--- src/rtl/n64_joybus_rx.sv ---
// n64_joybus_rx: Joybus (N64) line receiver with a programmable frame length.
// The line is pulse-width coded and sent MSB first. The low time of each pulse encodes one
// data bit: 1 us low is a '1' and 3 us low is a '0'. A 1 us or 2 us low pulse after the
// last data bit is the stop bit.
// Optional feature macro: N64_RX_GLITCH_FILTER_EN adds a 3-sample majority filter after the
// synchroniser. It adds 2 cycles of latency and removes 1-cycle line pulses.
// Handshake: start is a 1-cycle request that is taken only while busy is low. busy stays high
// from the cycle after the accepted start until the cycle in which done or err pulses. A start
// in that same cycle is taken as a new frame.
// The FSM state is held in the 'state' variable, which checkers can bind to.
module n64_joybus_rx #(
    parameter int CLK_MHZ      = 50,
    parameter int MAX_BITS     = 264,
    parameter int HIGH_TMO_US  = 8,
    parameter int START_TMO_US = 0
) (
    input  logic                          sys_clk,
    input  logic                          rst_n,
    input  logic                          start,
    input  logic [$clog2(MAX_BITS+1)-1:0] expected_bits,
    input  logic                          n64d,
    output logic                          busy,
    output logic [MAX_BITS-1:0]           data,
    output logic [$clog2(MAX_BITS+1)-1:0] bit_count,
    output logic                          done,
    output logic                          err,
    output logic [1:0]                    err_code
);

    localparam int Q         = CLK_MHZ;
    localparam int BW        = $clog2(MAX_BITS + 1);
    localparam int STUCK_LIM = 5 * Q;
    localparam int HIGH_LIM  = HIGH_TMO_US * Q;
    localparam int START_LIM = START_TMO_US * Q;
    localparam int MAX_A     = (STUCK_LIM > HIGH_LIM) ? STUCK_LIM : HIGH_LIM;
    localparam int MAX_LIM   = (MAX_A > START_LIM) ? MAX_A : START_LIM;
    localparam int CW        = $clog2(MAX_LIM + 2);

    // Low-time window bounds, each window is (lo, hi]
    localparam logic [CW-1:0] W1_LO   = CW'(Q / 2);
    localparam logic [CW-1:0] W1_HI   = CW'((3 * Q) / 2);
    localparam logic [CW-1:0] W2_HI   = CW'((5 * Q) / 2);
    localparam logic [CW-1:0] W3_HI   = CW'((7 * Q) / 2);
    localparam logic [CW-1:0] STUCK_C = CW'(STUCK_LIM);
    localparam logic [CW-1:0] HIGH_C  = CW'(HIGH_LIM);
    localparam logic [CW-1:0] START_C = CW'(START_LIM);
    localparam logic [CW-1:0] CNT_MAX = '1;
    localparam logic [BW-1:0] MAX_B   = BW'(MAX_BITS);
    localparam logic [BW-1:0] IDX_TOP = BW'(MAX_BITS - 1);

    typedef enum logic [1:0] {
        S_IDLE,
        S_WAIT_LOW,
        S_MEAS_LOW
    } state_t;

    typedef enum logic [1:0] {
        ERR_NONE,
        ERR_BAD_PULSE,
        ERR_TIMEOUT,
        ERR_LENGTH
    } err_t;

    state_t                state, state_n;
    err_t                  code_q, code_n;
    logic [CW-1:0]         lc_q, lc_n, lc_inc;
    logic [CW-1:0]         hc_q, hc_n, hc_inc;
    logic [BW-1:0]         bc_q, bc_n;
    logic [BW-1:0]         exp_q, exp_n;
    logic [MAX_BITS-1:0]   data_q, data_n;
    logic                  done_q, done_n;
    logic                  err_q, err_n;
    logic                  sync1, sync2;
    logic                  ln;
    logic                  in_w1, in_w2, in_w3;

    // Two-flop synchroniser; both flops idle high like the line
    always_ff @(posedge sys_clk) begin
        if (!rst_n) begin
            sync1 <= 1'b1;
            sync2 <= 1'b1;
        end else begin
            sync1 <= n64d;
            sync2 <= sync1;
        end
    end

`ifdef N64_RX_GLITCH_FILTER_EN
    logic flt_d1, flt_d2, flt_q;

    // Majority of three consecutive samples, so a single-cycle pulse never reaches the FSM
    always_ff @(posedge sys_clk) begin
        if (!rst_n) begin
            flt_d1 <= 1'b1;
            flt_d2 <= 1'b1;
            flt_q  <= 1'b1;
        end else begin
            flt_d1 <= sync2;
            flt_d2 <= flt_d1;
            flt_q  <= (sync2 & flt_d1) | (sync2 & flt_d2) | (flt_d1 & flt_d2);
        end
    end

    assign ln = flt_q;
`else
    assign ln = sync2;
`endif

    assign in_w1  = (lc_q > W1_LO) && (lc_q <= W1_HI);
    assign in_w2  = (lc_q > W1_HI) && (lc_q <= W2_HI);
    assign in_w3  = (lc_q > W2_HI) && (lc_q <= W3_HI);
    assign lc_inc = (lc_q == CNT_MAX) ? lc_q : lc_q + 1'b1;
    assign hc_inc = (hc_q == CNT_MAX) ? hc_q : hc_q + 1'b1;

    // Next-state, counters, bit capture and result pulses
    always_comb begin
        state_n = state;
        code_n  = code_q;
        lc_n    = lc_q;
        hc_n    = hc_q;
        bc_n    = bc_q;
        exp_n   = exp_q;
        data_n  = data_q;
        done_n  = 1'b0;
        err_n   = 1'b0;
        unique case (state)
            S_IDLE: begin
                if (start) begin
                    state_n = S_WAIT_LOW;
                    data_n  = '0;
                    bc_n    = '0;
                    code_n  = ERR_NONE;
                    lc_n    = '0;
                    hc_n    = '0;
                    exp_n   = (expected_bits > MAX_B) ? MAX_B : expected_bits;
                end
            end
            S_WAIT_LOW: begin
                if (!ln) begin
                    state_n = S_MEAS_LOW;
                    lc_n    = CW'(1);
                end else if ((bc_q != '0) && (hc_q > HIGH_C)) begin
                    state_n = S_IDLE;
                    err_n   = 1'b1;
                    code_n  = ERR_TIMEOUT;
                end else if ((bc_q == '0) && (START_TMO_US != 0) && (hc_q > START_C)) begin
                    state_n = S_IDLE;
                    err_n   = 1'b1;
                    code_n  = ERR_TIMEOUT;
                end else begin
                    hc_n = hc_inc;
                end
            end
            S_MEAS_LOW: begin
                if (!ln) begin
                    // lc_inc counts the current low sample, so the abort lands on sample 5Q+1
                    if (lc_inc > STUCK_C) begin
                        state_n = S_IDLE;
                        err_n   = 1'b1;
                        code_n  = ERR_TIMEOUT;
                    end else begin
                        lc_n = lc_inc;
                    end
                end else begin
                    hc_n = '0;
                    if ((in_w1 || in_w3) && (bc_q < exp_q)) begin
                        data_n[IDX_TOP - bc_q] = in_w1;
                        bc_n    = bc_q + 1'b1;
                        state_n = S_WAIT_LOW;
                    end else if ((in_w1 || in_w2) && (bc_q == exp_q)) begin
                        state_n = S_IDLE;
                        done_n  = 1'b1;
                    end else if (in_w2 || in_w3) begin
                        state_n = S_IDLE;
                        err_n   = 1'b1;
                        code_n  = ERR_LENGTH;
                    end else begin
                        state_n = S_IDLE;
                        err_n   = 1'b1;
                        code_n  = ERR_BAD_PULSE;
                    end
                end
            end
            default: begin
                state_n = S_IDLE;
            end
        endcase
    end

    // State and datapath registers
    always_ff @(posedge sys_clk) begin
        if (!rst_n) begin
            state  <= S_IDLE;
            code_q <= ERR_NONE;
            lc_q   <= '0;
            hc_q   <= '0;
            bc_q   <= '0;
            exp_q  <= '0;
            data_q <= '0;
            done_q <= 1'b0;
            err_q  <= 1'b0;
        end else begin
            state  <= state_n;
            code_q <= code_n;
            lc_q   <= lc_n;
            hc_q   <= hc_n;
            bc_q   <= bc_n;
            exp_q  <= exp_n;
            data_q <= data_n;
            done_q <= done_n;
            err_q  <= err_n;
        end
    end

    assign busy      = (state != S_IDLE);
    assign data      = data_q;
    assign bit_count = bc_q;
    assign done      = done_q;
    assign err       = err_q;
    assign err_code  = code_q;

endmodule

--- config.mk ---
export PLATFORM = asap7
export DESIGN_NAME = n64_joybus_rx
export DESIGN_NICKNAME = d
export VERILOG_FILES = /design/src/rtl/n64_joybus_rx.sv
export SDC_FILE = /design/constraint.sdc
export NUM_CORES = 1
export LEC_CHECK = 0
export BUFFER_PORTS_ARGS = -buffer_cell BUFx4_ASAP7_75t_R
export CELL_PAD_IN_SITES_DETAIL_PLACEMENT = 1
export CELL_PAD_IN_SITES_GLOBAL_PLACEMENT = 1
export CORE_UTILIZATION = 49
export CORNER = BC
export DETAILED_ROUTE_END_ITERATION = 10
export GPL_ROUTABILITY_DRIVEN = 0
export PLACE_DENSITY_LB_ADDON = 0.1
export REMOVE_ABC_BUFFERS = 1
export SLEW_MARGIN = 25
export SYNTH_ARGS = -nofsm -noshare
export SYNTH_HDL_FRONTEND = slang
export SYNTH_SLANG_ARGS = --single-unit
--- constraint.sdc ---
# times in ps, capacitances in fF
create_clock -name sys_clk -period 575 [get_ports sys_clk]
set_input_delay 115 -clock sys_clk [delete_from_list [all_inputs] [get_ports sys_clk]]
set_output_delay 115 -clock sys_clk [all_outputs]
set_load 5 [all_outputs]
--- asap7_excerpts/config.mk ---
# From asap7/config.mk (excerpt)
# A value set with ?= is a default, which the design's own settings replace.
export DONT_USE_CELLS          = *x1p*_ASAP7* *xp*_ASAP7*
export DONT_USE_CELLS          += SDF* ICG*
export PLACE_DENSITY ?= 0.60
export MIN_ROUTING_LAYER       ?= M2
export MIN_CLK_ROUTING_LAYER   ?= M4
export MAX_ROUTING_LAYER       ?= M7
--- asap7_excerpts/tech.lef ---
# From asap7/lef/asap7_tech_1x_201209.lef (excerpt)
LAYER M2
  TYPE ROUTING ;
  DIRECTION HORIZONTAL ;
  WIDTH 0.018 ;
  PITCH 0.045 0.036 ;
END M2
LAYER M3
  TYPE ROUTING ;
  DIRECTION VERTICAL ;
  PITCH 0.036 ;
  WIDTH 0.018 ;
END M3
LAYER M4
  TYPE ROUTING ;
  DIRECTION HORIZONTAL ;
  PITCH 0.048 ;
  WIDTH 0.024 ;
END M4
LAYER M5
  TYPE ROUTING ;
  DIRECTION VERTICAL ;
  PITCH 0.048 ;
  WIDTH 0.024 ;
END M5
LAYER M6
  TYPE ROUTING ;
  DIRECTION HORIZONTAL ;
  PITCH 0.064 ;
  WIDTH 0.032 ;
END M6
LAYER M7
  TYPE ROUTING ;
  DIRECTION VERTICAL ;
  PITCH 0.064 ;
  WIDTH 0.032 ;
  TYPE ROUTING ;
  DIRECTION VERTICAL ;
END M7
# From asap7/lef/asap7sc7p5t_28_R_1x_220121a.lef (excerpt)
SITE asap7sc7p5t
  CLASS CORE ;
  SIZE 0.054 BY 0.270 ;
END asap7sc7p5t
--- asap7_excerpts/setRC.tcl ---
# From asap7/setRC.tcl (excerpt)
# kohm/um and fF/um, for estimates until the routed wires are extracted.
set_layer_rc -layer M2 -resistance 4.62311E-02 -capacitance 1.84542E-01
set_layer_rc -layer M3 -resistance 3.63251E-02 -capacitance 1.53955E-01
set_layer_rc -layer M4 -resistance 2.03083E-02 -capacitance 1.89434E-01
set_layer_rc -layer M5 -resistance 1.93005E-02 -capacitance 1.71593E-01
set_layer_rc -layer M6 -resistance 1.18619E-02 -capacitance 1.76146E-01
set_layer_rc -layer M7 -resistance 1.25311E-02 -capacitance 1.47030E-01
set_wire_rc -signal -resistance 3.23151E-02 -capacitance 1.73323E-01
set_wire_rc -clock -resistance 5.13971E-02 -capacitance 1.44549E-01
--- asap7_excerpts/cells.lib ---
/* Parts of the Liberty data used for synthesis and timing (excerpt, values as in the source).
   Cells: for some kinds of gate, the type with the most total area after synthesis of run 1. Some
   cells of the worst setup path after layout of run 1 are included. Some of that path's arcs have
   their delay table, with only the index points near the path's slews and loads. The other tables
   are samples, cut to their first index points. All files have the units and conditions of the
   first. Everything else is left out. */
/* asap7/lib/NLDM/asap7sc7p5t_INVBUF_RVT_FF_nldm_220122.lib.gz */
library (asap7sc7p5t_INVBUF_RVT_FF_nldm_211120) {
  delay_model : table_lookup;
  capacitive_load_unit (1,ff);
  leakage_power_unit : "1pW";
  time_unit : "1ps";
  voltage_unit : "1V";
  input_threshold_pct_fall : 50;
  input_threshold_pct_rise : 50;
  nom_temperature : 0;
  nom_voltage : 0.77;
  output_threshold_pct_fall : 50;
  output_threshold_pct_rise : 50;
  slew_lower_threshold_pct_fall : 10;
  slew_lower_threshold_pct_rise : 10;
  slew_upper_threshold_pct_fall : 90;
  slew_upper_threshold_pct_rise : 90;
  operating_conditions (PVT_0P77V_0C) {
    process : 1;
    temperature : 0;
    voltage : 0.77;
  }
  lu_table_template (delay_template_7x7_x1) {
    variable_1 : input_net_transition;
    variable_2 : total_output_net_capacitance;
  }
  cell (BUFx2_ASAP7_75t_R) {
    area : 0.0729;
    leakage_power () {
      value : 86.9786;
    }
    pin (Y) {
      direction : output;
      function : "A";
      max_capacitance : 92.16;
    }
    pin (A) {
      direction : input;
      capacitance : 0.577042;
      rise_capacitance : 0.577042;
      fall_capacitance : 0.576706;
    }
  }
  cell (BUFx3_ASAP7_75t_R) {
    area : 0.08748;
    pin (Y) {
      direction : output;
      function : "A";
      max_capacitance : 92.16;
      timing () {
        related_pin : "A";
        timing_sense : positive_unate;
        timing_type : combinational;
        cell_rise (delay_template_7x7_x1) {
          index_1 ("5, 10, 20");
          index_2 ("11.52, 23.04, 46.08, 92.16");
          values ( \
            "21.4832, 31.7658, 52.1587, 92.8633", \
            "22.9715, 33.2555, 53.6453, 94.3518", \
            "25.6585, 35.9459, 56.3511, 97.0527" \
          );
        }
      }
    }
    pin (A) {
      direction : input;
      capacitance : 0.693513;
      rise_capacitance : 0.693366;
      fall_capacitance : 0.693513;
    }
  }
}
/* asap7/lib/NLDM/asap7sc7p5t_OA_RVT_FF_nldm_211120.lib.gz */
library (asap7sc7p5t_OA_RVT_FF_nldm_211120) {
  lu_table_template (delay_template_7x7_x1) {
    variable_1 : input_net_transition;
    variable_2 : total_output_net_capacitance;
  }
  cell (OA21x2_ASAP7_75t_R) {
    area : 0.10206;
    leakage_power () {
      value : 118.393;
    }
    pin (Y) {
      direction : output;
      function : "(A1 * B) + (A2 * B)";
      max_capacitance : 92.16;
      timing () {
        related_pin : "A2";
        timing_sense : positive_unate;
        timing_type : combinational;
        cell_rise (delay_template_7x7_x1) {
          index_1 ("10, 20");
          index_2 ("1.44, 2.88");
          values ( \
            "16.5926, 19.1316", \
            "19.3188, 21.8512" \
          );
        }
      }
    }
    pin (A1) {
      direction : input;
      capacitance : 0.618357;
      rise_capacitance : 0.61012;
      fall_capacitance : 0.618357;
    }
    pin (A2) {
      direction : input;
      capacitance : 0.64849;
      rise_capacitance : 0.64849;
      fall_capacitance : 0.648421;
    }
    pin (B) {
      direction : input;
      capacitance : 0.636321;
      rise_capacitance : 0.636321;
      fall_capacitance : 0.629252;
    }
  }
}
/* asap7/lib/NLDM/asap7sc7p5t_SIMPLE_RVT_FF_nldm_211120.lib.gz */
library (asap7sc7p5t_SIMPLE_RVT_FF_nldm_250407) {
  lu_table_template (delay_template_7x7) {
    variable_1 : input_net_transition;
    variable_2 : total_output_net_capacitance;
  }
  cell (AND3x1_ASAP7_75t_R) {
    area : 0.08748;
    cell_leakage_power : 64.4823;
    leakage_power () {
      value : 64.4823;
    }
    pin (Y) {
      direction : output;
      function : "(A * B * C)";
      max_capacitance : 46.08;
      timing () {
        related_pin : "A";
        timing_sense : positive_unate;
        timing_type : combinational;
        cell_rise (delay_template_7x7) {
          index_1 ("160, 320");
          index_2 ("0.72, 1.44");
          values ( \
            "34.8629, 37.6854", \
            "44.3464, 47.5245" \
          );
        }
      }
      timing () {
        related_pin : "B";
        timing_sense : positive_unate;
        timing_type : combinational;
        cell_rise (delay_template_7x7) {
          index_1 ("20, 40, 80, 160");
          index_2 ("0.72, 1.44");
          values ( \
            "19.5793, 22.1907", \
            "22.2795, 24.9614", \
            "26.2325, 28.9676", \
            "31.7725, 34.6854" \
          );
        }
      }
    }
    pin (A) {
      direction : input;
      capacitance : 0.653322;
      rise_capacitance : 0.652422;
      fall_capacitance : 0.653322;
    }
    pin (B) {
      direction : input;
      capacitance : 0.612447;
      rise_capacitance : 0.612447;
      fall_capacitance : 0.601276;
    }
    pin (C) {
      direction : input;
      capacitance : 0.645417;
      rise_capacitance : 0.645417;
      fall_capacitance : 0.633478;
    }
  }
  cell (AND5x2_ASAP7_75t_R) {
    area : 0.2916;
    pin (Y) {
      direction : output;
      function : "(A * B * C * D * E)";
      max_capacitance : 368.64;
      timing () {
        related_pin : "D";
        timing_sense : positive_unate;
        timing_type : combinational;
        cell_rise (delay_template_7x7) {
          index_1 ("160, 320");
          index_2 ("5.76, 11.52");
          values ( \
            "47.8755, 57.3034", \
            "51.7123, 61.6117" \
          );
        }
      }
    }
    pin (A) {
      direction : input;
      capacitance : 1.08663;
      rise_capacitance : 1.08328;
      fall_capacitance : 1.08663;
    }
    pin (B) {
      direction : input;
      capacitance : 1.0386;
      rise_capacitance : 1.0386;
      fall_capacitance : 1.00759;
    }
    pin (C) {
      direction : input;
      capacitance : 1.07039;
      rise_capacitance : 1.07039;
      fall_capacitance : 1.03911;
    }
    pin (D) {
      direction : input;
      capacitance : 1.03709;
      rise_capacitance : 1.03709;
      fall_capacitance : 1.00225;
    }
    pin (E) {
      direction : input;
      capacitance : 1.02537;
      rise_capacitance : 1.02537;
      fall_capacitance : 0.990492;
    }
  }
  cell (NAND2x1_ASAP7_75t_R) {
    area : 0.08748;
    cell_leakage_power : 73.0228;
    leakage_power () {
      value : 73.0228;
    }
    pin (Y) {
      direction : output;
      function : "(!A) + (!B)";
      max_capacitance : 46.08;
    }
    pin (A) {
      direction : input;
      capacitance : 1.07898;
      rise_capacitance : 1.07898;
      fall_capacitance : 1.04531;
    }
    pin (B) {
      direction : input;
      capacitance : 1.08055;
      rise_capacitance : 1.07894;
      fall_capacitance : 1.08055;
    }
  }
  cell (OR2x4_ASAP7_75t_R) {
    area : 0.11664;
    pin (Y) {
      direction : output;
      function : "(A) + (B)";
      max_capacitance : 184.32;
      timing () {
        related_pin : "A";
        timing_sense : positive_unate;
        timing_type : combinational;
        cell_rise (delay_template_7x7) {
          index_1 ("40, 80");
          index_2 ("46.08, 92.16");
          values ( \
            "60.4774, 91.2576", \
            "68.3898, 99.1158" \
          );
        }
      }
    }
    pin (A) {
      direction : input;
      capacitance : 0.573016;
      rise_capacitance : 0.560784;
      fall_capacitance : 0.573016;
    }
    pin (B) {
      direction : input;
      capacitance : 0.571923;
      rise_capacitance : 0.571923;
      fall_capacitance : 0.571348;
    }
  }
}
/* asap7/lib/NLDM/asap7sc7p5t_SEQ_RVT_FF_nldm_220123.lib */
library (asap7sc7p5t_SEQ_RVT_FF_nldm_220123) {
  lu_table_template (delay_template_7x7) {
    variable_1 : input_net_transition;
    variable_2 : total_output_net_capacitance;
  }
  power_lut_template (passive_power_template_7x1) {
    variable_1 : input_transition_time;
  }
  cell (DFFHQNx1_ASAP7_75t_R) {
    area : 0.2916;
    leakage_power () {
      value : 150.698;
    }
    pin (QN) {
      direction : output;
      function : "IQN";
      max_capacitance : 46.08;
      timing () {
        related_pin : "CLK";
        timing_sense : non_unate;
        timing_type : rising_edge;
        cell_rise (delay_template_7x7) {
          index_1 ("10, 20");
          index_2 ("5.76, 11.52");
          values ( \
            "53.2093, 69.1807", \
            "55.7888, 71.7458" \
          );
        }
      }
    }
    pin (CLK) {
      direction : input;
      capacitance : 0.52201;
      rise_capacitance : 0.517449;
      fall_capacitance : 0.52201;
      internal_power () {
        when : "(!D * !QN)";
        fall_power (passive_power_template_7x1) {
          index_1 ("5, 10");
          values ( \
            "0.729938, 0.724046" \
          );
        }
      }
    }
    pin (D) {
      direction : input;
      capacitance : 0.62135;
      rise_capacitance : 0.62135;
      fall_capacitance : 0.619256;
    }
    ff (IQN,IQNN) {
      clocked_on : "CLK";
      next_state : "!D";
    }
  }
}
Word level (Yosys, flattened, before mapping):

Index checks and enable logic that the tools add are counted.

* add/sub/neg operators: 4
* $lt $le $gt $ge: 12
* equality and inequality tests: 19
* muxes and demuxes: 46
* bitwise logic cells: 3
* reductions and logical operators: 22

Operators with widths (number)
* 264-bit two-way mux: 3
* 264-bit one-hot mux with 2 select lines: 1
* 264-bit bitwise mux: 1
* 9-bit two-way mux: 12
* 9-bit one-hot mux with 3 select lines: 2
* 9-bit by 1-bit adder with 9-bit output, second input constant: 3
* 2-bit two-way mux: 13
* 2-bit inequality test, second input constant: 10
* 9-bit == test, second input constant: 2
* 9-bit by 7-bit > comparator with 1-bit output, second input constant: 2
* 9-bit > comparator, second input constant: 2
* 9-bit by 7-bit <= comparator with 1-bit output, second input constant: 2
* 9-bit one-hot mux with 2 select lines: 1
* 3-bit inequality test, second input constant: 4
* 2-bit one-hot mux with 3 select lines: 2
* 9-bit by 10-bit < comparator with 1-bit output, second input constant: 1
* 1-bit demux with 9-bit select: 1
* 9-bit == test: 1
* 9-bit by 1-bit greater-or-equal comparator with 1-bit output, second input constant: 1
* 9-bit by 5-bit > comparator with 1-bit output, second input constant: 1
* 9-bit by 8-bit > comparator with 1-bit output, second input constant: 1
* 9-bit by 8-bit <= comparator with 1-bit output, second input constant: 1
* 9-bit < comparator: 1
* 1-bit two-way mux: 9
* other kinds (18): 29

* register bits after elaboration: 308
* input bits: 13
* output and inout port bits: 278
* logic and storage cells: 117

Depth between registers and ports, before layout:

Gate-level depths: netlist of run 1.

* depth after elaboration: 9
* depth in mapped cells: 10
* depth with buffers taken out: 7

Least setup slack after synthesis of run 1:

OpenSTA, ideal clock, no wires.

* path type: input -> register
* start point: input start
* end point: register data_q[102] (netlist: data[102])
* setup time: 15.1 ps
* arrival time: 290.1 ps
* data required time: 559.9 ps
* path slack: 269.8 ps
* cell stages on the path: 8
* buffers on the path: 3
* path through: AND3x1 OR2x2 BUFx2 AND5x1 BUFx2 BUFx2 AND3x1 OA21x2

* cells in the longest elaborated chain, start to end: 2

Ends and longest elaborated chain
* start: declaration: RTL line 19 `input logic start,`
* 2-bit inequality test (no line)
* 4-bit AND reduction (no line)
* end signal: assignment: RTL line 209 `data_q <= data_n;`
* end: declaration: RTL line 70 `logic [MAX_BITS-1:0] data_q, data_n;`

No other way between the ends.
A chain may end at the register's enable or synchronous reset.

Worst setup path after layout of run 1:

* start point: register state[0]
* end point: register data_q[31] (netlist: data[31])

* cells in the longest elaborated chain, start to end: 3
* elaborated cells on any way between the ends: 8
* those cells by class: eq/ne (4); mux (1); reduce/logical (3)

Ends and longest elaborated chain
* start: declaration: RTL line 64 `state_t state, state_n;`
* start signal: assignment: RTL line 203 `state <= state_n;`
* 2-bit == test / 2-bit zero test (equally long branches): RTL line 126 `unique case (state)`
* 2-bit inequality test (no line) / 2-bit nonzero test (equally long branches)
* 4-bit AND reduction (no line)

Parallel ways exist; a longest one is shown, timed or not.

The excerpt's cells in the synthesized netlist of run 1:

Instances and area
* DFFHQNx1: number 308, area of all instances 89.813 um2
* OA21x2: number 422, area of all instances 43.069 um2
* AND3x1: number 320, area of all instances 27.994 um2
* NAND2x1: number 251, area of all instances 21.957 um2
* BUFx2: number 232, area of all instances 16.913 um2
* BUFx3: number 12, area of all instances 1.050 um2
* AND5x2: number 1, area of all instances 0.292 um2
* types not in the excerpt (35): number 843, area of all instances 71.209 um2
* total: number 2389, area of all instances 272.296 um2

Cell delays on the worst setup path of the routed design of run 1:

Extracted parasitics: loads include the wires, and delays are computed at the effective capacitance, not at the whole load.

* path type: register -> register
* clock arrival at the launching flip-flop: 66.5 ps

Arcs
* DFFHQNx1: pins CLK to QN, transitions rise to rise, input wire delay 0.0 ps, input slew 13.2 ps, output load 9.13 fF, cell delay 62.7 ps
* AND3x1: pins B to Y, transitions rise to rise, input wire delay 1.7 ps, input slew 63.7 ps, output load 0.75 fF, cell delay 24.7 ps
* BUFx3: pins A to Y, transitions rise to rise, input wire delay 0.1 ps, input slew 10.1 ps, output load 32.36 fF, cell delay 36.5 ps
* OR2x4: pins A to Y, transitions rise to rise, input wire delay 8.4 ps, input slew 77.8 ps, output load 73.04 fF, cell delay 58.9 ps
* AND5x2: pins D to Y, transitions rise to rise, input wire delay 53.0 ps, input slew 201.1 ps, output load 4.00 fF, cell delay 45.8 ps
* BUFx6f: pins A to Y, transitions rise to rise, input wire delay 0.4 ps, input slew 22.2 ps, output load 99.70 fF, cell delay 32.8 ps
* AND3x1: pins A to Y, transitions rise to rise, input wire delay 73.2 ps, input slew 240.4 ps, output load 0.74 fF, cell delay 39.7 ps
* OA21x2: pins A2 to Y, transitions rise to rise, input wire delay 0.0 ps, input slew 13.0 ps, output load 0.77 fF, cell delay 16.2 ps

* arrival time: 520.7 ps
* data required time: 632.4 ps
* path slack: 111.7 ps

==> results.txt, run 1 <==
----------------------------------------------------
[Layout]
  Area grow syn2layout ... 8.99%
  Fill count ... 3962
  Nets ... approximately 2500
  Number of inserted diodes ... 0
  Cell area after layout ... between 200 and 300 sq um
  Share of cells above drive strength 1 ... around two fifths

[Die]
  Chip height ... ~26 microns
  I/O pin count ... slightly below 300
  Horizontal extent of the die ... roughly 26 microns
  Placeable Area ... 553 sq um
  FP Rows ... 87
  Initial standard-cell utilization of the core ... 49.2%
  Total Die Area ... roughly 650 sq um

[Yosys]
  Yosys top cell area share ... between 30% and 40%
  Cell variety after synth ... 42
  Yosys warning total ... 1
  Share of the yosys chip area belonging to registers ... about 33%
  Top-count cell post-synth ... OA21x2
  Top cells by area, synth ... DFFHQNx1 33%, OA21x2 16%, AND3x1 10%, NAND2x1 8.1%, BUFx2 6.2%
  Syn avg cell area ... 0.114 sq um
  Post-synth design cell area ... 272 sq um
  Synth Instances ... 2389
  Primary FF master, synth ... DFFHQNx1
  Number of synthesized register bits ... just over 300
  Yosys top cell by area ... DFFHQNx1
  Synth async-reset ratio ... 0%
  Most instantiated cells after synthesis ... 422 x OA21x2, 320 x AND3x1, 308 x DFFHQNx1

[Global routing]
  Grt ovf ... 0
  First-pass GRT wire length ... approximately 11000 microns
  Number of global-route vias before repair ... 19900
  Maximum number of pins on one net before global-route repair ... 115
  Overall Global Routing Usage ... 13.3%

[Clocking]
  Total clock buffers created by CTS ... 18
  Clock tree from TritonCTS ... built
  Sink Count ... 308
  Clk root buf ... BUFx8
  Clock buffer depth ... 3
  Post-CTS Setup Repair Bufs ... 0
  Clock network latency to the later pin of the worst-skew pair ... between 70 and 80 ps
  Clock Pin Slew Worst Setup and Hold Paths ... 14 ps
  Post-cts sizing count ... 0
  H-tree lvl count ... 1
  Hold buffer count at CTS ... 0

[Timing]
  Tcrit/Tclk final ... 80.6%
  Slew at the pin closest to its max-slew limit ... between 200 and 250 ps
  Fin. Hold Viols ... 0
  Highest achievable clock rate ... roughly 2200 MHz
  Post-layout min period ... ~460 ps
  Layout Skew ... a little under 10 ps
  Number of max-slew violations in the final report ... 0
  RSZ-0062 raised after global routing ... false
  Worst slew margin relative to its limit ... between 20 and 25%
  Final Setup Violations ... 0

[Pwr]
  Final Power ... about 1600 uW
  Leak Pwr ... between 0.2 and 0.25 uW
  Pwr per Cell Area ... about 5400 mW/mm^2
  VDD IR-drop max ... just under 0.003 V

[Detailed routing]
  Post-detailed-routing wire length ... between 7000 and 8000 microns
  Detailed-routed wire length on M4 ... roughly 620 microns
  Via density ... around 8.3
  Wl on M2 ... 2940 microns
  TritonRoute pass-1 iters ... 4
  Antenna Violating Nets Remaining ... 0
  Vias ... around 22000
  Routed wire length per instance ... approximately 2.8 microns
  Residual DRC count ... 0
  Violation count after the first detailed-routing iteration ... around 470
  M3 wire len ... 3720 microns

[Worst setup path]
  Type of origin of the critical path ... flip-flop
  Critical Path RT ... ~630 ps
  Crit end category ... flip-flop
  Worst Path Max Fanout ... about 110
  Critical path type ... reg -> reg
  Data arrival time at the worst-slack endpoint ... 521 ps

[Job]
  Max-cap violation count ... 0

[Placement]
  Port buffer count ... 290
  Post-detailed-placement cell area ... between 200 and 300 sq um
  HPWL after detailed placement ... about 4800 microns

[Min path]
  Class of the tightest hold or removal check ... reg -> reg

[Run status]
  Outcome ... complete, no violations

----------------------------------------------------
sequential cells by signal, indices dropped and copies added, names as in the netlist:
name / flops
data: 264
bit_count: 9
exp_q: 9
hc_q: 9
lc_q: 9
err_code: 2
state: 2
done: 1
err: 1
ln: 1
sync1: 1
worst max-delay path, stage by stage, from the launching register on:
cell and delay [ps]:
DFFHQNx1 63, AND3x1 25, BUFx3 37, OR2x4 59
AND5x2 46, BUFx6f 33, AND3x1 40, OA21x2 16
final cells by class:
type                            instances  area (sq um)  share of cell area (%)
Timing Repair Buffer                  311          31.8                    10.7
Multi-Input combinational cell       1511           149                    50.1
Clock buffer                           27          7.33                    2.47
Inverter                              308          13.5                    4.56
Tap cell                              174          5.07                    1.71
Sequential cell                       308          89.8                    30.3
Clock inverter                          5         0.394                   0.133
per-stage QoR:
stage               hold WS (ps)  cells  TNS, ps  utilization [%]  setup WS, ps
floorplan                   30.2   2127  -124624                -          -491
global placement            30.7   2612        0             52.3           119
detailed placement          31.1   2612        0             52.3           112
CTS                         31.5   2644        0             53.7           175
global route                32.6   2644        0             53.7           127
finish                      31.9   2644        0             53.7           112
layout by cell type, fill, tap and decap left out, drive strengths merged:
cell      n
OA221     2
NAND2   251
OAI21     7
AO33      1
AND5      2
NAND3     5
XOR2      2
AO221     3
OA31      2
AO32     14
AO211     1
AND2     55
OA211   127
AOI211   16
XNOR2     7
OR3      20
OR4      12
OA22      2
AOI221    1
OA222     2
AO21    144
NOR3      2
OR2      14
OAI22     3
OA21    422
AOI21    21
INV     313
AO31      2
BUF     338
NOR2     30
AOI22     2
DFFHQN  308
AND4     16
AND3    320
AO22      3
report_power, final:
part           switching [uW]  leakage (uW)  internal [uW]
clock                     307       0.00754            363
sequential               4.02        0.0507            809
combinational            71.2         0.160           40.3
final timing paths:
path	from	to	slack (ps)	depth (start not counted)
setup reg to reg	state[0]	data[31]	112	7
hold / removal	sync1	ln	32	1
hold reg to reg	sync1	ln	32	1
setup / recovery	state[0]	data[31]	112	7
logic make-up after synthesis:
logic type | Yosys count | synth area share (%)
flip-flops | 308 | 33.0
AO/OA/AOI/OAI | 775 | 30.2
XOR/XNOR | 9 | 0.541
AND/OR/NAND/NOR | 727 | 23.8
buffers and inverters | 570 | 12.5
routing by layer:
| layer | global-route usage [%] | share of wire, % | up-vias |
|---|---|---|---|
| M6 | 0 | 0 | 0 |
| M4 | 2.55 | 8.3 | 204 |
| M3 | 28.0 | 50 | 1212 |
| M2 | 31.8 | 39 | 12500 |
| M7 | 0 | 0 | - |
| M5 | 2.12 | 2.9 | 0 |
| M1 | - | - | 8133 |
(Power assumes the default switching activity.)
==> inputs of run 2 (changes only) <==
--- a/config.mk
+++ b/config.mk
@@ -5,10 +5,11 @@
 export SDC_FILE = /design/constraint.sdc
 export NUM_CORES = 1
 export LEC_CHECK = 0
+export ABC_AREA = 1
 export BUFFER_PORTS_ARGS = -buffer_cell BUFx4_ASAP7_75t_R
 export CELL_PAD_IN_SITES_DETAIL_PLACEMENT = 1
 export CELL_PAD_IN_SITES_GLOBAL_PLACEMENT = 1
-export CORE_UTILIZATION = 49
+export CORE_UTILIZATION = 42
 export CORNER = BC
 export DETAILED_ROUTE_END_ITERATION = 10
 export GPL_ROUTABILITY_DRIVEN = 0
==> constraint.sdc (replaced) <==
# times in ps, capacitances in fF
create_clock -name sys_clk -period 378 [get_ports sys_clk]
set_input_delay 75.6 -clock sys_clk [delete_from_list [all_inputs] [get_ports sys_clk]]
set_output_delay 75.6 -clock sys_clk [all_outputs]
set_load 5 [all_outputs]
==> run 2 against run 1 <==
  * Design area is 13% higher
  * Global-route usage is 1.8 points lower
  * Synthesized cell count is 5.4% higher
  * Via count is 1.7% higher
  * Worst setup slack worse by 78 ps
  * Clock-buffer cell count is 1 higher
  * Clock skew is 1.4 ps lower
  * Utilization is 6.1 points lower
  * Flip-flop and latch count stayed put
  * Largest power group unchanged
==> results.txt, run 2 <==
----------------------------------------------------
[Layout]
  Nets ... 2700 (was 2471)
  Share of cells above drive strength 1 ... 21.0% (was 40.0%)
  Number of flip-flops under the largest register name ... 264 (unchanged)
  Leading cell type in the layout, fill and taps excluded ... AOI21x1 (was OA21x2)
  Area grow syn2layout ... 11.5% (was 8.99%)
  Leading cell types in the layout, fill and taps excluded ... 411 x AOI21x1, 339 x INVx1, 308 x DFFHQNx1 (was 422 x OA21x2, 320 x AND3x1, 308 x DFFHQNx1)
  Final core utilization ... 47.5% (was 53.7%)
  Cell area after layout ... 336 sq um (was 297 sq um)
  Number of inserted diodes ... 0 (unchanged)

[Pwr]
  Internal cell power ... 1800 uW (was 1210 uW)
  Pwr per Cell Area ... 7470 mW/mm^2 (was 5370 mW/mm^2)
  Switching power total ... 708 uW (was 383 uW)
  Final Power ... 2510 uW (was 1590 uW)
  Switching power share of the total ... 28.2% (was 24.0%)
  Proportion of power drawn by flip-flops and latches ... 49.6% (was 51.0%)
  Fraction of power consumed by the clock network ... 39.1% (was 42.0%)
  VDD IR-drop max ... 0.00383 V (was 0.00295 V)
  Leak Pwr ... 0.212 uW (was 0.218 uW)
  Combinational cell fraction of total power ... 11.4% (was 7.0%)

[Die]
  Horizontal extent of the die ... 28.8 microns (was 25.6 microns)
  I/O pin count ... 291 (unchanged)
  Chip height ... 28.8 microns (was 25.6 microns)
  Total Die Area ... 829 sq um (was 654 sq um)
  Placeable Area ... 707 sq um (was 553 sq um)
  Initial standard-cell utilization of the core ... 42.6% (was 49.2%)
  FP Rows ... 98 (was 87)

[Timing]
  Highest achievable clock rate ... 2910 MHz (was 2160 MHz)
  Worst slew margin relative to its limit ... 34.5% (was 24.9%)
  RSZ-0062 raised after global routing ... false (unchanged)
  Tcrit/Tclk final ... 91.0% (was 80.6%)
  Slew at the pin closest to its max-slew limit ... 210 ps (was 240 ps)
  Layout Skew ... 8.30 ps (was 9.66 ps)
  Number of max-slew violations in the final report ... 0 (unchanged)
  Fin. Hold Viols ... 0 (unchanged)
  Final Setup Violations ... 0 (unchanged)
  Setup TNS ... 0 ps (unchanged)
  Post-layout min period ... 344 ps (was 463 ps)

[Worst setup path]
  Launching element of the worst setup path ... bit_count[3] (was state[0])
  Type of origin of the critical path ... flip-flop (unchanged)
  Startpoint of the lowest-slack register-to-register path ... bit_count[3] (was state[0])
  Critical path type ... reg -> reg (unchanged)
  Largest incremental delay on the critical path ... 56 ps (was 63 ps)
  Data arrival time at the worst-slack endpoint ... 405 ps (was 521 ps)
  Worst Path Max Fanout ... 32 (was 114)
  Standard cell with the maximum stage delay on the critical path ... DFFHQNx1 (unchanged)
  List of cells traversed by the critical path ... BUFx3 > OAI22x1 > NOR2x1 > NAND2x1 > NOR2x1 > OAI21x1 > NAND2x2 > NAND2x1 > NAND2x2 > BUFx6f > BUFx3 > OAI21x1 > AOI21x1 (was AND3x1 > BUFx3 > OR2x4 > AND5x2 > BUFx6f > AND3x1 > OA21x2)
  Critical Path RT ... 439 ps (was 632 ps)
  Crit end category ... flip-flop (unchanged)

[Yosys]
  Cell variety after synth ... 36 (was 42)
  Yosys warning total ... 1 (unchanged)
  Syn avg cell area ... 0.120 sq um (was 0.114 sq um)
  Yosys top cell by area ... DFFHQNx1 (unchanged)
  Share of the yosys chip area belonging to registers ... 29.8% (was 33.0%)
  Top cells by area, synth ... DFFHQNx1 30%, AOI21x1 16%, OAI21x1 11%, NAND3x1 8.3%, NOR2x1 8.0% (was DFFHQNx1 33%, OA21x2 16%, AND3x1 10%, NAND2x1 8.1%, BUFx2 6.2%)
  Most instantiated cells after synthesis ... 411 x AOI21x1, 341 x INVx1, 308 x DFFHQNx1 (was 422 x OA21x2, 320 x AND3x1, 308 x DFFHQNx1)
  Number of synthesized register bits ... 308 (unchanged)
  Top-count cell post-synth ... AOI21x1 (was OA21x2)
  Synth async-reset ratio ... 0% (unchanged)
  Post-synth design cell area ... 302 sq um (was 272 sq um)
  Yosys top cell area share ... 29.8% (was 33.0%)
  Primary FF master, synth ... DFFHQNx1 (unchanged)
  Synth Instances ... 2519 (was 2389)

[Global routing]
  Number of global-route vias before repair ... 21100 (was 19900)
  GR peak layer ... M2 (unchanged)
  M2 Resource Use GR ... 28.7% (was 31.8%)
  Routing usage on M4 ... 1.89% (was 2.55%)
  GRT M3 Usage ... 23.7% (was 28.0%)
  Grt ovf ... 0 (unchanged)
  First-pass GRT wire length ... 12200 microns (was 11200 microns)
  Overall Global Routing Usage ... 11.6% (was 13.3%)
  Maximum number of pins on one net before global-route repair ... 57 (was 115)

[Placement]
  Post-detailed-placement cell area ... 329 sq um (was 289 sq um)
  Port buffer count ... 290 (unchanged)
  HPWL after detailed placement ... 5670 microns (was 4830 microns)

[Clocking]
  H-tree lvl count ... 1 (unchanged)
  Hold buffer count at CTS ... 0 (unchanged)
  Clock tree from TritonCTS ... built (unchanged)
  Total clock buffers created by CTS ... 19 (was 18)
  Clock buffer depth ... 3 (unchanged)
  Clock network latency to the later pin of the worst-skew pair ... 70 ps (about the same)
  Post-CTS Setup Repair Bufs ... 0 (unchanged)
  Post-cts sizing count ... 0 (unchanged)
  Sink Count ... 308 (unchanged)
  Clk root buf ... BUFx8 (unchanged)
  Clock Pin Slew Worst Setup and Hold Paths ... 15 ps (was 14 ps)

[Detailed routing]
  Vias ... 22400 (was 22000)
  Residual DRC count ... 0 (unchanged)
  Via density ... 7.60 (was 8.32)
  Routed wire length per instance ... 2.76 microns (was 2.84 microns)
  Post-detailed-routing wire length ... 8120 microns (was 7510 microns)
  Violation count after the first detailed-routing iteration ... 266 (was 471)
  Antenna Violating Nets Remaining ... 0 (unchanged)
  TritonRoute pass-1 iters ... 4 (unchanged)

[Run status]
  Outcome ... complete, no violations (unchanged)

[Job]
  Max-cap violation count ... 0 (unchanged)

[Min path]
  Hold path startpoint ... n64d (was sync1)
  Class of the tightest hold or removal check ... in -> reg (was reg -> reg)

----------------------------------------------------
run 2: metrics by stage:
step	hold slack [ps]	setup slack [ps]	std cells
final	25.5	34.1	2944
after global routing	19.6	23.0	2944
after CTS	21.6	40.3	2944
after detailed placement	30.9	39.1	2912
after global placement	30.6	39.6	2912
after floorplan	30.2	-2773	2296
run 2: power by group through the flow:
stage          clock network, uW  registers (uW)  logic [uW]
2_1_floorplan                  0            1290         268
3_3_place_gp                   0            1290         286
3_5_place_dp                   0            1290         286
4_1_cts                      995            1250         287
5_1_grt                     1030            1240         297
6_report                     980            1240         285
run 2: worst paths after layout:
| kind | endpoint | slack, ps | cells past startpoint |
|---|---|---|---|
| hold / removal | sync1 | 26 | 2 |
| setup / recovery | data[16] | 34 | 13 |
| setup reg to reg | data[16] | 34 | 13 |
| hold reg to reg | ln | 30 | 1 |
run 2: area by class of cell:
| cell class | count | area (sq um) |
|---|---|---|
| Clock buffer | 28 | 6.77 |
| Clock inverter | 4 | 0.437 |
| Fill cell | 4766 | 371 |
| Inverter | 351 | 15.7 |
| Multi-Input combinational cell | 1637 | 178 |
| Sequential cell | 308 | 89.8 |
| Tap cell | 246 | 7.17 |
| Timing Repair Buffer | 370 | 38.8 |
run 2: metal layers:
layer | vias to the layer above | routed length [microns]
M3 | 938 | 3930
M1 | 8421 | -
M2 | 12800 | 3520
M7 | - | 0
M6 | 0 | 0
M5 | 0 | 184
M4 | 193 | 484
run 2: critical path, delay by kind of cell (launching register included):
family / cells / cell delay [ps]
AOI/OAI and AO/OA: 4 / 59
buffers and inverters: 3 / 100
DFF: 1 / 56
and+or+nand+nor: 6 / 91
run 2: kinds of logic after synthesis:
kind of cell | share of synthesized area [%]
and+or+nand+nor | 29.3
xor gates and xnor gates | 0.585
AOI/OAI and AO/OA | 28.9
buffers and inverters | 11.4
DFF | 29.8
==> inputs of run 3 (changes only) <==
--- a/config.mk
+++ b/config.mk
@@ -9,6 +9,7 @@
 export BUFFER_PORTS_ARGS = -buffer_cell BUFx4_ASAP7_75t_R
 export CELL_PAD_IN_SITES_DETAIL_PLACEMENT = 1
 export CELL_PAD_IN_SITES_GLOBAL_PLACEMENT = 1
+export CORE_ASPECT_RATIO = 0.8
 export CORE_UTILIZATION = 42
 export CORNER = BC
 export DETAILED_ROUTE_END_ITERATION = 10
==> run 3 against run 2 <==
  * Clock-buffer cell count unchanged
  * Cell count shrank 0.92%
  * First-iteration DRC count rose by 26%
  * Critical path depth down 1
  * Flip-flop and latch count is the same
  * Worst setup slack worse by 4.5 ps
  * Clock power grew 1%
==> results.txt, run 3 (same netlist as run 2, synthesis figures left out) <==
----------------------------------------------------
[Min path]
  Class of the tightest hold or removal check ... in -> reg (unchanged)
  Hold Path Sink ... sync1 (unchanged)
  WHS Path Cells ... 2 (unchanged)
  Hold path startpoint ... n64d (unchanged)

[Clocking]
  Clk root buf ... BUFx8 (unchanged)
  Post-CTS Setup Repair Bufs ... 0 (unchanged)
  H-tree lvl count ... 1 (unchanged)
  Total clock buffers created by CTS ... 18 (was 19)
  Clock buffer depth ... 3 (unchanged)
  Clock Pin Slew Worst Setup and Hold Paths ... 17 ps (was 15 ps)
  Post-cts sizing count ... 0 (unchanged)
  Clock tree from TritonCTS ... built (unchanged)
  Sink Count ... 308 (unchanged)
  Hold buffer count at CTS ... 0 (unchanged)
  Clock network latency to the later pin of the worst-skew pair ... 71 ps (was 70 ps)

[Timing]
  Tcrit/Tclk final ... 92.2% (was 91.0%)
  Post-layout min period ... 348 ps (was 344 ps)
  RSZ-0062 raised after global routing ... false (unchanged)
  Final Setup Violations ... 0 (unchanged)
  Highest achievable clock rate ... 2870 MHz (was 2910 MHz)
  Layout Skew ... 7.95 ps (was 8.30 ps)
  Fin. Hold Viols ... 0 (unchanged)
  Slack of the critical path ... 29.5 ps (was 34.1 ps)
  Number of max-slew violations in the final report ... 0 (unchanged)
  Worst slew margin relative to its limit ... 39.7% (was 34.5%)
  Slew at the pin closest to its max-slew limit ... 193 ps (was 210 ps)

[Pwr]
  Leak Pwr ... 0.211 uW (was 0.212 uW)
  Pwr per Cell Area ... 7510 mW/mm^2 (was 7470 mW/mm^2)
  VDD IR-drop max ... 0.00362 V (was 0.00383 V)

[Worst setup path]
  List of cells traversed by the critical path ... BUFx3 > OAI22x1 > NOR2x1 > NAND2x1 > NOR2x1 > OAI21x1 > NAND2x2 > NAND2x1 > NAND2x2 > BUFx6f > OAI21x1 > AOI21x1 (was BUFx3 > OAI22x1 > NOR2x1 > NAND2x1 > NOR2x1 > OAI21x1 > NAND2x2 > NAND2x1 > NAND2x2 > BUFx6f > BUFx3 > OAI21x1 > AOI21x1)
  Largest incremental delay on the critical path ... 57 ps (was 56 ps)
  Number of cells on the worst reg-to-reg path ... 12 (was 13)
  Cell class contributing the biggest share of worst-path delay ... simple AND/OR/NAND/NOR gates (was buffers and inverters)
  Critical Path RT ... 439 ps (about the same)
  Reg2reg setup slack ... 30 ps (was 34 ps)
  Worst Path Buf+Inv ... 2 (was 3)
  Crit end category ... flip-flop (unchanged)
  Critical path type ... reg -> reg (unchanged)
  Worst Path Max Fanout ... 54 (was 32)
  Type of origin of the critical path ... flip-flop (unchanged)
  Standard cell with the maximum stage delay on the critical path ... DFFHQNx1 (unchanged)
  Reg2Reg Capture Point ... data[186] (was data[16])
  Data arrival time at the worst-slack endpoint ... 410 ps (was 405 ps)
  Startpoint of the lowest-slack register-to-register path ... bit_count[3] (unchanged)

[Layout]
  Fill count ... 4804 (was 4766)
  Leading cell types in the layout, fill and taps excluded ... 411 x AOI21x1, 339 x INVx1, 308 x DFFHQNx1 (unchanged)
  Number of inserted diodes ... 0 (unchanged)
  Multi-input logic area ... 178 sq um (unchanged)
  Number of flip-flops under the largest register name ... 264 (unchanged)
  Number of non-filler instances in the completed layout ... 2917 (was 2944)
  Share of cells above drive strength 1 ... 20.9% (was 21.0%)
  Leading cell type in the layout, fill and taps excluded ... AOI21x1 (unchanged)
  FF/Latch Area ... 89.8 sq um (unchanged)
  Nets ... 2698 (was 2700)
  Area grow syn2layout ... 11.0% (was 11.5%)

[Placement]
  Worst setup slack before clock tree synthesis ... 49.7 ps (was 39.1 ps)
  HPWL after detailed placement ... 5550 microns (was 5670 microns)
  Post-Place Cells ... 2886 (was 2912)
  Port buffer count ... 290 (unchanged)

[Die]
  FP Rows ... 88 (was 98)
  Chip height ... 26.0 microns (was 28.8 microns)
  Horizontal extent of the die ... 32.0 microns (was 28.8 microns)
  Total Die Area ... 830 sq um (was 829 sq um)
  Placeable Area ... 711 sq um (was 707 sq um)
  Initial standard-cell utilization of the core ... 42.4% (was 42.6%)
  I/O pin count ... 291 (unchanged)

[Job]
  Max-cap violation count ... 0 (unchanged)

[Detailed routing]
  Vias ... 22300 (was 22400)
  Violation count after the first detailed-routing iteration ... 334 (was 266)
  Post-detailed-routing wire length ... 8050 microns (was 8120 microns)
  Via density ... 7.65 (was 7.60)
  Antenna Violating Nets Remaining ... 0 (unchanged)
  TritonRoute pass-1 iters ... 4 (unchanged)
  Routed wire length per instance ... 2.76 microns (about the same)
  Residual DRC count ... 0 (unchanged)

[Global routing]
  Maximum number of pins on one net before global-route repair ... 55 (was 57)
  First-pass GRT wire length ... 12200 microns (about the same)
  Number of global-route vias before repair ... 21200 (was 21100)
  Overall Global Routing Usage ... 11.5% (was 11.6%)
  Grt ovf ... 0 (unchanged)

[Run status]
  Outcome ... complete, no violations (unchanged)

----------------------------------------------------
[run 3: worst max path at each step]
stage / end / cells past startpoint / from / slack [ps]
final: data[186] / 12 / bit_count[3] / 30
after global routing: data[252] / 13 / bit_count[3] / 22
after global placement: data[89] / 13 / bit_count[3] / 53
after floorplan: data[100] / 12 / bit_count[3] / -2773
after detailed placement: data[73] / 13 / bit_count[3] / 50
after CTS: data[223] / 13 / bit_count[3] / 47
[run 3: area by class of cell]
| cell class | count | share of cell area (%) |
|---|---|---|
| Multi-Input combinational cell | 1637 | 53.0 |
| Sequential cell | 308 | 26.8 |
| Timing Repair Buffer | 369 | 11.3 |
| Inverter | 351 | 4.68 |
| Clock buffer | 28 | 2.08 |
| Tap cell | 221 | 1.93 |
| Clock inverter | 3 | 0.0958 |
[run 3: through the flow]
step	power, uW	util [%]	area (sq um)	setup TNS (ps)	hold WS, ps
after floorplan	1550	-	283	-770153	30.2
after global placement	1570	46.1	327	0	31.3
after detailed placement	1570	46.1	327	0	31.5
after CTS	2520	47.1	335	0	20.7
after global routing	2570	47.1	335	0	21.0
final	2510	47.1	335	0	23.9
[run 3: worst register-to-register path: stages (launching register included)]
cell	delay, ps
DFFHQNx1	57
BUFx3	28
OAI22x1	13
NOR2x1	20
NAND2x1	17
NOR2x1	11
OAI21x1	14
NAND2x2	14
NAND2x1	15
NAND2x2	20
BUFx6f	25
OAI21x1	92
AOI21x1	12
[run 3: layer usage]
metal	track usage [%]	vias up	routed length (microns)
M1	-	8417	-
M5	1.72	0	208
M6	0	0	0
M4	2.08	212	468
M2	28.1	12800	3460
M3	23.6	924	3910
M7	0	-	0
[run 3: power by group]
part           leakage, uW  internal (uW)  switching [uW]
clock              0.00707            517             474
combinational        0.153           58.9             220
sequential          0.0507           1240            7.95
total                0.211           1810             701
